===== src/rtl/fifo_stream_pop.sv =====
// fifo_stream_pop: FIFO read-side adapter presenting a registered valid/ready stream via head+skid buffer
module fifo_stream_pop #(
  parameter int WIDTH = 32
) (
  input  logic             clk,
  input  logic             reset,
  input  logic             flush,
  input  logic             fifo_empty,
  input  logic [WIDTH-1:0] fifo_rdata,
  output logic             fifo_read,
  output logic             m_valid,
  input  logic             m_ready,
  output logic [WIDTH-1:0] m_data,
  output logic [1:0]       occ
);
  typedef enum logic [1:0] {EMPTY = 2'd0, ONE = 2'd1, TWO = 2'd2} state_t;
  state_t state, state_n;
  logic [WIDTH-1:0] head, skid, head_n, skid_n;
  logic pop, push;
  assign fifo_read = ~fifo_empty & ~flush & ~reset & (state != TWO);
  assign push = fifo_read;
  assign pop = m_valid & m_ready;
  assign m_valid = state != EMPTY;
  assign m_data = head;
  assign occ = state;
  always_comb begin
    state_n = flush ? EMPTY : state_t'(state + {1'b0, push} - {1'b0, pop});
    head_n = (push & (state == EMPTY | pop)) ? fifo_rdata : (pop & state == TWO) ? skid : head;
    skid_n = (push & ~pop & state == ONE) ? fifo_rdata : skid;
  end
  always_ff @(posedge clk) begin
    if (reset) begin
      state <= EMPTY;
      head <= '0;
      skid <= '0;
    end else begin
      state <= state_n;
      head <= head_n;
      skid <= skid_n;
    end
  end
endmodule


===== config.mk =====
export PLATFORM = ihp-sg13g2
export DESIGN_NAME = fifo_stream_pop
export DESIGN_NICKNAME = d
export VERILOG_FILES = /design/src/rtl/fifo_stream_pop.sv
export SDC_FILE = /design/constraint.sdc
export NUM_CORES = 1
export LEC_CHECK = 0
export BUFFER_PORTS_ARGS = -buffer_cell sg13g2_buf_2
export CAP_MARGIN = 30
export CORE_ASPECT_RATIO = 0.8
export CORE_MARGIN = 22
export CORE_UTILIZATION = 45
export CTS_CLUSTER_SIZE = 5
export DETAILED_ROUTE_END_ITERATION = 8
export PLACE_DENSITY = 0.69
export REMOVE_ABC_BUFFERS = 1
export SYNTH_ARGS = -nofsm -noshare
export SYNTH_HDL_FRONTEND = slang
export SYNTH_SLANG_ARGS = --single-unit

===== constraint.sdc =====
create_clock -name clk -period 2.9 [get_ports clk]
set_clock_uncertainty 0.05 [all_clocks]
set_input_delay 0 -clock clk [delete_from_list [all_inputs] [get_ports clk]]
set_output_delay 0 -clock clk [all_outputs]
set_load 0.05 [all_outputs]

# Yosys cells after proc, flatten, opt, wreduce, memory -nomap -nowiden
# Index checks and enable logic that the tools add are counted.
[op_classes] addsub=2 n_eq_ne=3 n_mux=2 n_bitwise=13 n_reduce_logical=4
[ops] op="$mux 32" count=2
[ops] op="$and 1x1->1" count=8
[ops] op="$not 1->1" count=4
[ops] op="$reduce_bool 2->1" count=2
[ops] op="$add 2x1->2" count=1
[ops] op="$eq 2x1->1 const B" count=1
[ops] op="$eq 2x2->1 const B" count=1
[ops] op="$logic_not 2->1" count=1
[ops] op="$ne 2x2->1 const B" count=1
[ops] op="$reduce_or 2->1" count=1
[ops] op="$sub 2x1->2" count=1
[ops] op="$or 1x1->1" count=1
[word_totals] register_bits=66 output_inout_bits=36

# Longest topological paths before layout
# Gate-level depths: netlist of the first run.
[logic_depth] word_depth=6 mapped_depth=7 mapped_depth_nobuf=4

# Worst setup path before layout of the first run
# Ideal clock, no wire load.
[synth_timing] path_kind="register -> register" start="reg state[1] (netlist: occ[1])" end="reg head[10] (netlist: m_data[10])" setup_time_ps=139 arrival_time_ps=1162 required_time_ps=2711 setup_slack_ps=1550 stages_incl_launch_ff=6 path_buffers=2 path_cell_list="dfrbpq_1 -> or2_1 -> a21oi_1 -> buf_2 -> buf_1 -> a221oi_1"
[synth_between] elab_chain_len=5
[synth_rtl] element="from (decl)" line="17" source="state_t state, state_n;"
[synth_rtl] element="from (signal assigned)" line="37" source="state <= state_n;"
[synth_rtl] element="$reduce_bool 2->1 (*)" line="23" source="assign m_valid = state != EMPTY;"
[synth_rtl] element="net m_valid" line="11" source="output logic m_valid,"
[synth_rtl] element="$and 1x1->1 (*)" line="22" source="assign pop = m_valid & m_ready;"
[synth_rtl] element="$or 1x1->1" line="28" source="head_n = (push & (state == EMPTY | pop)) ? fifo_rdata : (pop & state == TWO) ? skid : head;"
[synth_rtl] element="$and 1x1->1" line="28"
[synth_rtl] element="$mux 32 / $reduce_bool 2->1 (equally long branches)"
[synth_rtl] element="to (signal assigned)" line="38" source="head <= head_n;"
[synth_rtl] element="to (decl)" line="18" source="logic [WIDTH-1:0] head, skid, head_n, skid_n;"
# The timed path passes the listed nets; every way through them passes the cells marked *.
# A chain may end at the register's enable or synchronous reset.

# Worst setup path after layout of the first run
[layout_timing] start="reg state[0] (netlist: occ[0])" end="reg skid[16]"
[layout_between] elab_chain_len=5
[layout_rtl] element="$reduce_bool 2->1" line="23"
[layout_rtl] element="$and 1x1->1" line="22"
[layout_rtl] element="$not 1->1" line="29" source="skid_n = (push & ~pop & state == ONE) ? fifo_rdata : skid;"
[layout_rtl] element="$and 1x1->1" line="29"
[layout_rtl] element="$and 1x1->1 (*)" line="29"
[layout_rtl] element="to (signal assigned)" line="39" source="skid <= skid_n;"
[layout_rtl] element="to (decl)" line="18"
# Every way passes the cells marked *; elsewhere a longest branch is shown, timed or not.

==> results of run 1 <==
[logic make-up (layout without fill, tap and decap cells)]
| logic type | count (synthesis) | count (layout) |
|---|---|---|
| compound gates | 98 | 98 |
| buf+inv | 62 | 219 |
| flops | 66 | 66 |
| mux | 1 | 1 |
| other cells | 1 | 66 |
| simple gates | 115 | 115 |
[routing by layer]
metal	vias to the layer above	GRT usage, %	wire length, um
Metal5	-	0	3
Metal3	50	11.2	5740
Metal2	1305	17.6	6780
Metal1	1577	-	-
Metal4	2	0.0359	173
[cell type report]
class,count,share of cell area (%)
Clock buffer,17,4.74
Clock inverter,14,0.921
Inverter,32,2.11
Multi-Input combinational cell,214,27.2
Sequential cell,66,39.1
Tie cell,66,5.79
Timing Repair Buffer,156,20.2
[worst max-delay path: stages, from the launching register on]
cell and delay [ps]:
sg13g2_dfrbpq_1 250, sg13g2_inv_1 100, sg13g2_nor4_2 490, sg13g2_buf_1 350
sg13g2_nand2_2 110, sg13g2_a21oi_2 60, sg13g2_dlygate4sd3_1 360
[synthesized netlist by cell type (all sizes together)]
master | instances | share of area (%)
tiehi | 1 | 0.12
nor3 | 4 | 0.61
a22oi | 1 | 0.18
buf | 30 | 4.7
nor2b | 3 | 0.46
or2 | 1 | 0.15
inv | 32 | 2.9
nor2 | 4 | 0.49
and2 | 1 | 0.15
nand3b | 1 | 0.21
nand2 | 96 | 14
a21oi | 64 | 13
or3 | 1 | 0.21
or4 | 1 | 0.24
a221oi | 32 | 7.8
dfrbpq | 66 | 54
mux2 | 1 | 0.31
nand2b | 2 | 0.31
a21o | 1 | 0.21
nor4 | 1 | 0.37
[how the worst min path moves through the flow]
stage,to,depth (start not counted),slack (ps),from
floorplan,skid[10],1,-0.1,reset
global placement,occ[1],2,90,flush
detailed placement,occ[1],2,90,flush
CTS,occ[0],3,110,flush
global route,occ[0],3,110,flush
finish,occ[0],3,110,flush
[through the flow]
stage | hold WS, ps | area [sq um] | instances | utilization (%) | setup WS, ps
after floorplan | -0.103 | 6130 | 378 | - | 539
after global placement | 90.4 | 7070 | 489 | 54.0 | 1310
after detailed placement | 90.2 | 7070 | 489 | 54.0 | 1220
after CTS | 113 | 8270 | 565 | 63.2 | 999
after global routing | 110 | 8270 | 565 | 63.2 | 854
final | 114 | 8270 | 565 | 63.2 | 1010
[registers in the layout (all words and copies together), names as in the netlist]
name and flops:
m_data 32, skid 32, occ 2
[where the power goes]
| part | total, mW | switching, mW | internal (mW) |
|---|---|---|---|
| Sequential | 1.27 | 0.00881 | 1.26 |
| Clock | 0.704 | 0.273 | 0.430 |
| Combinational | 0.178 | 0.107 | 0.0711 |
[repair_timing]
| action | in CTS | in global routing |
|---|---|---|
| resized for setup | 0 | 0 |
| hold buffers | 45 | 0 |
| endpoints found under the setup margin | 0 | 0 |
| setup buffers | 0 | 0 |
| hold endpoints to repair | 66 | 0 |
==> impl.org, run 1 <==
** STA
- The worst path uses 65.2% of the clock period.
- Measured against its own limit, the worst slew margin works out to 78.1%.
- Setup TNS Final :: 0 ps
- For the pin with the worst max-slew slack, the measured transition is 550 ps.
- Max-fanout violation count :: 1
- Final hold violation count :: 0
- RSZ-0062 raised after global routing :: no
- Setup violation total in the final timing report :: 0
- Max Clock Freq :: 0.529 GHz
- Final max-slew violation count :: 0
- The clock period could shrink to 1890 ps.

** Final layout
- In the final layout, the multi-input gates occupy 2250 sq um.
- Final net count :: 590
- Filler instances :: 676
- Leaving out fill and tap cells, the most frequent cells in the layout are sg13g2_buf_2, sg13g2_nand2_1, sg13g2_dfrbpq_1, sg13g2_tiehi, sg13g2_inv_1.
- Relative area change from synthesis to final layout :: 39.3%
- Registers take 3230 sq um.
- Most common cell after layout, fill and taps aside :: sg13g2_buf_2
- Count of inserted antenna diode cells :: 0
- Fraction of final layout cells with drive strength greater than 1 :: 26.5%

** Setup path
- Data arrival time of the critical path :: 2060 ps
- The worst register-to-register path begins at occ[0].
- The setup check on the worst reg-to-reg path leaves a slack of 1010 ps.
- Endpoint of the most critical setup path :: skid[16]
- Critical-path maximum fanout :: 8
- Critical path startpoint :: occ[0]
- The worst register-to-register path has a depth of 6.
- Nature of the critical path endpoint :: flip-flop
- Category of the worst setup path launch point :: flip-flop
- The critical path is of the flip-flop to flip-flop type.
- Required time of the worst setup path :: 3070 ps
- R2r endpoint :: skid[16]

** Logic synthesis
- The number of different library cells used by synthesis comes to 24.
- The cell count after synthesis came out at 343.
- Multiplexer fraction of the synthesized cell area :: 0.306%
- Compound-cell area share of the yosys netlist :: 20.7%
- Sequential elements use 54.4% of the synthesized area.
- By area, the combinational part of the netlist is dominated by compound AO/OA/AOI/OAI gates.
- Netlist area before placement :: 5940 sq um
- Number of register bits inferred by synthesis :: 66
- Of the total synthesized cell area, the portion taken by AND, OR, NAND and NOR gates is 16.8%.
- The synthesized netlist devotes 0% of its cell area to XOR and XNOR gates.
- Each instance of the synthesized netlist takes up on average 17.3 sq um.
- Yosys warns :: 1

** Routing
- Post-route antenna net violation count :: 0
- Violation count after the first detailed-route iteration :: 160
- Mean routed wirelength per cell :: 22.5 um
- The first TritonRoute pass finished after 4 iterations.
- The routed design has 12700 um of wire.
- For this block, the via count after detailed routing is 2934.
- Number of remaining DRC errors :: 0
- Dividing the detail-routed via count by the number of cells gives 5.19.

** GRT
- Summed over all layers, the global routing overflow is 0.
- Total GRT Usage :: 7.02%
- The initial antenna violation count came to 0.
- Pin count of the biggest net entering global routing :: 17
- The first global-routing pass estimated 20000 um of wire.
- The via count of the first global-routing pass came to 3153.

** Floorplan
- The die covers 25300 sq um.
- The die is 172 um wide.
- The flow inserted 0 tap cells.
- After floorplanning, the core was sized to cover 13100 sq um.
- Site Rows :: 27
- During I/O placement, the number of pins put on the boundary was 73.
- Starting density of the core :: 45.4%
- Die span in y :: 147 um

** Power
- Power spread over the standard cell area amounts to 260 nW/um^2.
- VDD sags by at most 4.04 mV.
- In this run the static leakage power is 353 nW.
- Total power draw :: 2.15 mW

** Clock network
- The longest clock path from root to sink contains 2 buffers.
- Clock input transition at the sequential cells of the worst setup and hold paths :: 30 ps
- The root buffer cell chosen for the clock tree is sg13g2_buf_4.
- Clock insertion delay at the later pin of the skew report :: 340 ps
- The H-tree generated during clock tree synthesis spans 4 levels.
- Sink count of the clock tree :: 66
- TritonCTS created 17 clock buffers.
- Clock tree from TritonCTS :: built

** Placed design
- At the end of routability-driven placement, the weighted congestion stood at 0.502.
- Sum of net half-perimeters after detailed placement :: 9220 um
- I/O Buffers :: 72

** Status
- Result of the run :: finished with violations
- Violated checks :: fanout limit

** Worst hold path
- Worst Hold Class :: primary input to flip-flop

** Flow run
- Maxcap violations :: 0
No activity file was read; power rests on OpenSTA's default activity.
==> inputs of run 2 (changes only) <==
ABC_AREA = 1   (was not set)
PLACE_DENSITY = 0.71   (was 0.69)
clock period = 1.7 ns   (was 2.9 ns; I/O delays follow)
==> run 2 against run 1 <==
The flow still finishes with violations (fanout limit). Design area is 3.6% higher. Global-route usage is 0.051 points higher. Wire length is 5.7% higher. Setup slack worse by 830 ps. Register-to-register slack worse by 740 ps. Critical path type is now primary input to flip-flop. Critical endpoint is now skid[30]. Largest cell class unchanged. Largest power group unchanged.
==> impl.org, run 2 <==
** Status
- The run finished, with violations left.
- The checks that failed: fanout limit.

** Clock network
- Inserted Clock Buffers :: 17
- # H-tree levels :: 4
- After clock tree synthesis, the flow added hold-fix buffers numbering 36.
- Resize count post-CTS :: 0
- The clock passes through at most 2 buffers.
- Clock input transition at the sequential cells of the worst setup and hold paths :: 30 ps
- The number of setup buffers added after CTS is 0.
- The root buffer cell chosen for the clock tree is sg13g2_buf_4.
- The clock drives 66 sinks.
- Clock latency on the worst-skew pair, taken at its later pin, is 340 ps.
- TritonCTS built the clock tree.

** Floorplan
- The die covers 26400 sq um.
- Starting density of the core :: 46.8%
- Tap insertion was completed with 0 tapcells.
- Count of boundary I/O pins :: 73
- In this run the core area contains 27 standard-cell rows.
- Width of the die :: 176 um
- Area inside the core boundary :: 13500 sq um
- Die span in y :: 150 um

** Setup path
- Nature of the critical path endpoint :: flip-flop
- STA puts the critical path data arrival time at 1680 ps.
- Worst r2r path cells :: 8
- Critical-path maximum fanout :: 7
- Required time of the worst setup path :: 1860 ps
- By startpoint and endpoint, the worst setup path is classified as primary input to flip-flop.
- Category of the worst setup path launch point :: primary input

** Logic synthesis
- Number of distinct library cell variants in the gate-level netlist after synthesis :: 14
- A synthesized cell averages 13.3 sq um.
- For this run, the number of Yosys warnings is 1.
- Synth area leader :: sg13g2_dfrbpq_1
- Count leader, synth :: sg13g2_nor2_1
- Ranking of synthesized cells by area :: sg13g2_dfrbpq_1, sg13g2_nor2_1, sg13g2_nand2_1
- After synthesis, flip-flops and latches occupy 51.3% of the total area.
- Primary flip-flop cell chosen by synthesis mapping :: sg13g2_dfrbpq_1
- Synthesis inferred 66 register bits.
- Instance count of the mapped netlist :: 474
- The cell area that synthesis handed to floorplanning was 6300 sq um.
- The commonest cells after synthesis are sg13g2_nor2_1, sg13g2_nand2_1, sg13g2_inv_1.
- After synthesis, the largest area contributor takes up 51.3% of total cell area.

** Power
- In this run switching power makes up 17.3% of total power.
- Per report_power, the clock group accounts for 33.6% of the total.
- In this run the power spent charging and discharging nets is 623 uW.
- After layout, the design draws a total of 3.59 mW.
- In this run the power density over the cells is 420 nW/um^2.
- The worst-case IR drop observed on VDD is 15.6 mV.
- Summed over all cells, the static leakage comes to 354 nW.
- Internal power summed over all cells :: 2.97 mW
- Sequential cells account for 59.6% of the total power.
- Gate power share :: 6.8%

** Placed design
- Before CTS, the worst setup slack after placement is 296 ps.
- Sum of net half-perimeters after detailed placement :: 10200 um
- During placement, the flow inserted port buffers numbering 72.
- Gp weighted congestion :: 0.518

** Routing
- Detailed-route wire length :: 13400 um
- Mean routed wirelength per cell :: 19.4 um
- Average vias per placed instance :: 4.88
- For this block, the via count after detailed routing is 3375.
- Number of detailed-routing iterations run before antenna repair :: 4
- Number of remaining DRC errors :: 0
- Post-route antenna net violation count :: 0
- The first routing iteration left 144 violations.

** STA
- For this run, the top clock speed supported by timing is 0.657 GHz.
- The number of slew-limit violations in the final report was 0.
- RSZ-0062 raised after global routing :: no
- Max-Slew Margin vs Limit :: 82.3%
- For the pin with the worst max-slew slack, the measured transition is 444 ps.
- Setup violation total in the final timing report :: 0
- Smallest hold slack :: 9.08 ps
- Smallest setup slack after layout :: 178 ps
- Post-route clock period utilization :: 89.5%
- Setup TNS Final :: 0 ps
- The count of final hold-check violations came to 0.
- Counting I/O delays and the setup requirement, the final critical path takes 1520 ps.
- Max-fanout violation count :: 1

** GRT
- Via count of the first global-routing pass :: 3398
- Antenna violations before repair :: 0
- Wire length of the first global-routing pass :: 21300 um
- Total global routing overflow :: 0
- Global routing used 7.08% of the available tracks across all layers.
- Pin count of the biggest net entering global routing :: 17

** Worst hold path
- Count of cells along the worst hold path :: 5
- Worst Hold Class :: primary input to flip-flop

** Final layout
- The library cell used most frequently in the layout, excluding fill and tap cells, is sg13g2_nor2_1.
- Relative area change from synthesis to final layout :: 35.9%
- 0 antenna diodes ended up in the layout.
- Final net count :: 717
- After filler insertion, the fill cell instance count of the layout stands at 725.
- Fraction of final layout cells with drive strength greater than 1 :: 13.9%
- Leading cell types in the layout, fill and taps excluded :: sg13g2_nor2_1, sg13g2_inv_1, sg13g2_buf_2

** Flow run
- Max-cap violations in this run came to 0.
[run 2: cells by family after synthesis]
logic type / share of synthesized area, %
flops: 51.3
buf+inv: 10.2
simple gates: 33.4
other cells: 0.115
compound gates: 5.04
[run 2: power groups by stage]
| stage | logic, mW | clock network [mW] | registers [mW] |
|---|---|---|---|
| after global routing | 0.268 | 1.29 | 2.14 |
| after CTS | 0.244 | 1.23 | 2.14 |
| after detailed placement | 0.192 | 0 | 2.16 |
| final | 0.246 | 1.21 | 2.14 |
| after global placement | 0.190 | 0 | 2.16 |
| after floorplan | 0.0636 | 0 | 2.20 |
[run 2: worst max-delay path, stage by stage]
cell and delay (ps):
sg13g2_dlygate4sd3_1 360, sg13g2_buf_2 100, sg13g2_nor2_2 70, sg13g2_dlygate4sd3_1 390, sg13g2_inv_2 50, sg13g2_nor2_2 90, sg13g2_nand3_1 130, sg13g2_buf_1 160
sg13g2_buf_1 150, sg13g2_nand2_1 60, sg13g2_nand2_1 50, sg13g2_nor2_1 70
[run 2: cell type report]
class	count	area [sq um]	area share (%)
Sequential cell	66	3230	37.7
Multi-Input combinational cell	306	2420	28.3
Timing Repair Buffer	154	1580	18.5
Tie cell	66	479	5.59
Clock buffer	17	392	4.58
Inverter	69	379	4.43
Clock inverter	14	76.2	0.890
[run 2: path summary, 6_finish.rpt]
path	start	endpoint	slack (ps)
worst min register to register	m_data[18]	m_data[18]	260
worst min-delay path	m_ready	m_data[13]	9
worst max-delay path	reset	skid[30]	180
worst max register to register	occ[1]	skid[30]	270
[run 2: per-stage QoR]
stage / std cells / util, % / instance area [sq um]
floorplan: 507 / - / 6510
global route: 692 / 63.6 / 8570
global placement: 625 / 55.7 / 7510
detailed placement: 625 / 55.7 / 7510
CTS: 692 / 63.6 / 8570
finish: 692 / 63.6 / 8570
[run 2: routing by layer]
layer / GRT usage [%] / up-vias / routed length (um)
Metal5: 0 / - / 25
Metal4: 0 / 4 / 136
Metal1: - / 1858 / -
Metal2: 17.3 / 1476 / 7050
Metal3: 11.7 / 37 / 6210
==> inputs of run 3 (changes only) <==
CORE_ASPECT_RATIO = not set   (was 0.8)
==> run 3 against run 2 <==
Non-clock buffer count shrank 2. Cell count down 0.29%. Hold slack better by 17 ps. Fmax is 10% higher. Combinational power down 2%. Sequential share of layout area up 0.12 points. Clock power barely moved. Critical endpoint is now occ[0]. The flow still finishes with violations (fanout limit).
==> impl.org, run 3 (synthesized netlist as in run 2, its figures left out) <==
** Status
- Result of the run :: finished with violations
- Violated checks :: fanout limit

** Final layout
- Cells fill 61.7% of the core in the end.
- Leading cell types in the layout, fill and taps excluded :: sg13g2_nor2_1, sg13g2_inv_1, sg13g2_buf_2
- Leaving out fill and tap cells, the most frequent cell in the layout is sg13g2_nor2_1.
- Relative area change from synthesis to final layout :: 35.5%
- Filler instances :: 767
- Register cell area after layout :: 3230 sq um
- Fraction of final layout cells with drive strength greater than 1 :: 14.1%
- In the final layout, the multi-input gates occupy 2420 sq um.
- For this run, the post-layout net count is 715.
- 0 antenna diodes ended up in the layout.

** GRT
- Entering global routing, the biggest net connects 17 pins.
- Via count of the first global-routing pass :: 3351
- Global routing finished with a remaining overflow of 0.
- Wire length of the first global-routing pass :: 20800 um
- Total GRT Usage :: 6.92%
- Antenna violations before repair :: 0

** Setup path
- For this run, the slowest stage of the critical path takes 400 ps.
- STA puts the critical path data arrival time at 1540 ps.
- R2r endpoint :: occ[0]
- In this run the number of cells on the critical path is 5.
- Following the worst setup path forward leads to its endpoint at occ[0].
- The setup path with the least slack is of type flip-flop to flip-flop.
- STA classifies the critical path startpoint as a flip-flop.
- Crit Reg-Reg Startpoint :: occ[0]
- Worst r2r path cells :: 5
- Crit path max-delay cell type :: sg13g2_dlygate4sd3_1
- Among the stages of the critical path, the cell type that occurs most often is sg13g2_a21oi_1.
- Critical path, cell by cell :: inv_2 > a21oi_1 > nand3_1 > a21oi_1 > dlygate4sd3_1
- STA classifies the critical path endpoint as a flip-flop.
- In this run the worst setup path begins at occ[0].
- Required time of the worst setup path :: 1860 ps
- Number of buffer and inverter instances along the worst setup path :: 2
- Critical-path maximum fanout :: 8
- Worst-case register-to-register setup slack :: 320 ps
- Broken down by cell family, the worst path's largest delay share belongs to buffers and inverters.

** Clock network
- The cell sitting at the root of the clock tree is a sg13g2_buf_4.
- # H-tree levels :: 4
- Sink count of the clock tree :: 66
- Clock-pin slew was measured on the worst setup and hold paths at 30 ps.
- Clock tree from TritonCTS :: built
- The clock reaches the later pin of the worst-skew pair after 340 ps.
- Inserted Clock Buffers :: 17
- Buffer depth of the longest clock path :: 2

** STA
- The number of max-fanout violations in the final report was 1.
- The final critical path takes up 81.1% of the cycle.
- Timing would allow up to 0.725 GHz.
- Slew at the pin with the worst max-slew slack :: 399 ps
- The count of final hold-check violations came to 0.
- RSZ-0062 raised after global routing :: no
- Final max-slew violation count :: 0
- For the finished layout, the period the worst path requires is 1380 ps.
- The worst pin sits at a relative slew slack of 84.1%.
- Setup violation total in the final timing report :: 0

** Placed design
- The congestion estimate from routability-driven global placement came to 0.510.
- I/O Buffers :: 72
- Sum of net half-perimeters after detailed placement :: 9880 um

** Floorplan
- Area inside the core boundary :: 13800 sq um
- Once the floorplan was initialized, standard cells occupied 45.6% of the core.
- Tapcells :: 0
- Overall die area :: 26400 sq um
- Site Rows :: 31
- Width of the die :: 162 um
- 73 I/O pins were placed.
- The die is 162 um tall.

** Power
- Power comes to 3.58 mW.
- Pwr per Cell Area :: 420 nW/um^2
- Peak supply drop :: 5.91 mV
- Summed over all cells, the static leakage comes to 374 nW.

** Routing
- After detailed routing, the number of remaining DRC violations is 0.
- For this run, the detailed router's first-pass iteration total came to 4.
- Violation count after the first detailed-route iteration :: 141
- After detailed routing, the number of vias per cell comes to 4.71.
- Post-route antenna net violation count :: 0
- The routed layout has 3248 vias.
- Detailed-route wire length :: 12800 um
- Mean routed wirelength per cell :: 18.6 um

** Flow run
- Maxcap violations :: 0

** Worst hold path
- The min-delay analysis places its worst path in the category primary input to flip-flop.
==> run 3: cell types whose count changed in the layout (fill, tap and decap cells not counted) <==
cell / change
sg13g2_buf_1: -2
sg13g2_buf_2: +2
sg13g2_buf_4: -1
sg13g2_dlygate4sd3_1: -1
==> run 3: worst min-delay path by stage <==
stage / start / endpoint / slack (ps) / depth (start not counted)
after floorplan: reset / m_data[0] / 3 / 1
after global placement: fifo_rdata[25] / skid[25] / 140 / 3
after detailed placement: fifo_rdata[27] / skid[27] / 140 / 3
after CTS: fifo_empty / occ[1] / 7 / 7
after global routing: fifo_empty / occ[1] / 30 / 7
final: fifo_empty / occ[1] / 30 / 7
==> run 3: what timing repair did <==
| item | CTS | global route |
|---|---|---|
| hold buffers | 35 | 0 |
| gates resized for setup | 0 | 0 |
| endpoints found under the hold margin | 66 | 0 |
| setup buffers | 0 | 0 |
==> run 3: power breakdown <==
group / switching (mW) / internal (mW)
Clock: 0.467 / 0.734
Sequential: 0.00882 / 2.13
Combinational: 0.139 / 0.101
==> run 3: per-stage QoR <==
stage	hold WS [ps]	instance area, sq um	cells	TNS [ps]	worst slack, ps
after CTS	7.42	8540	690	0	327
after global placement	140	7500	624	0	428
after floorplan	2.72	6510	507	-73030	-1810
after global routing	25.8	8540	690	0	168
final	25.7	8540	690	0	322
after detailed placement	143	7500	624	0	349
==> run 3: layer usage <==
metal	routed length [um]	part of all wire (%)	vias to the layer above	GRT usage, %
Metal1	-	-	1853	-
Metal3	5270	41	41	10.1
Metal5	0	0	-	0
Metal4	181	1.4	0	0
Metal2	7390	58	1354	18.7
==> run 3: final cells by class <==
| type | instances | area share, % |
|---|---|---|
| tie cells | 66 | 5.61 |
| repair buffers | 152 | 18.2 |
| clock buffers | 17 | 4.59 |
| inverters | 69 | 4.44 |
| flip-flops and latches | 66 | 37.9 |
| multi-input cells | 306 | 28.4 |
| clock inverters | 14 | 0.892 |
==> run 3: worst min-delay path, stage by stage <==
cell,delay [ps]
sg13g2_buf_2,60
sg13g2_inv_1,40
sg13g2_nand2_1,50
sg13g2_nor2_2,40
sg13g2_nand2_1,40
sg13g2_nand2b_1,50
sg13g2_a21oi_1,70
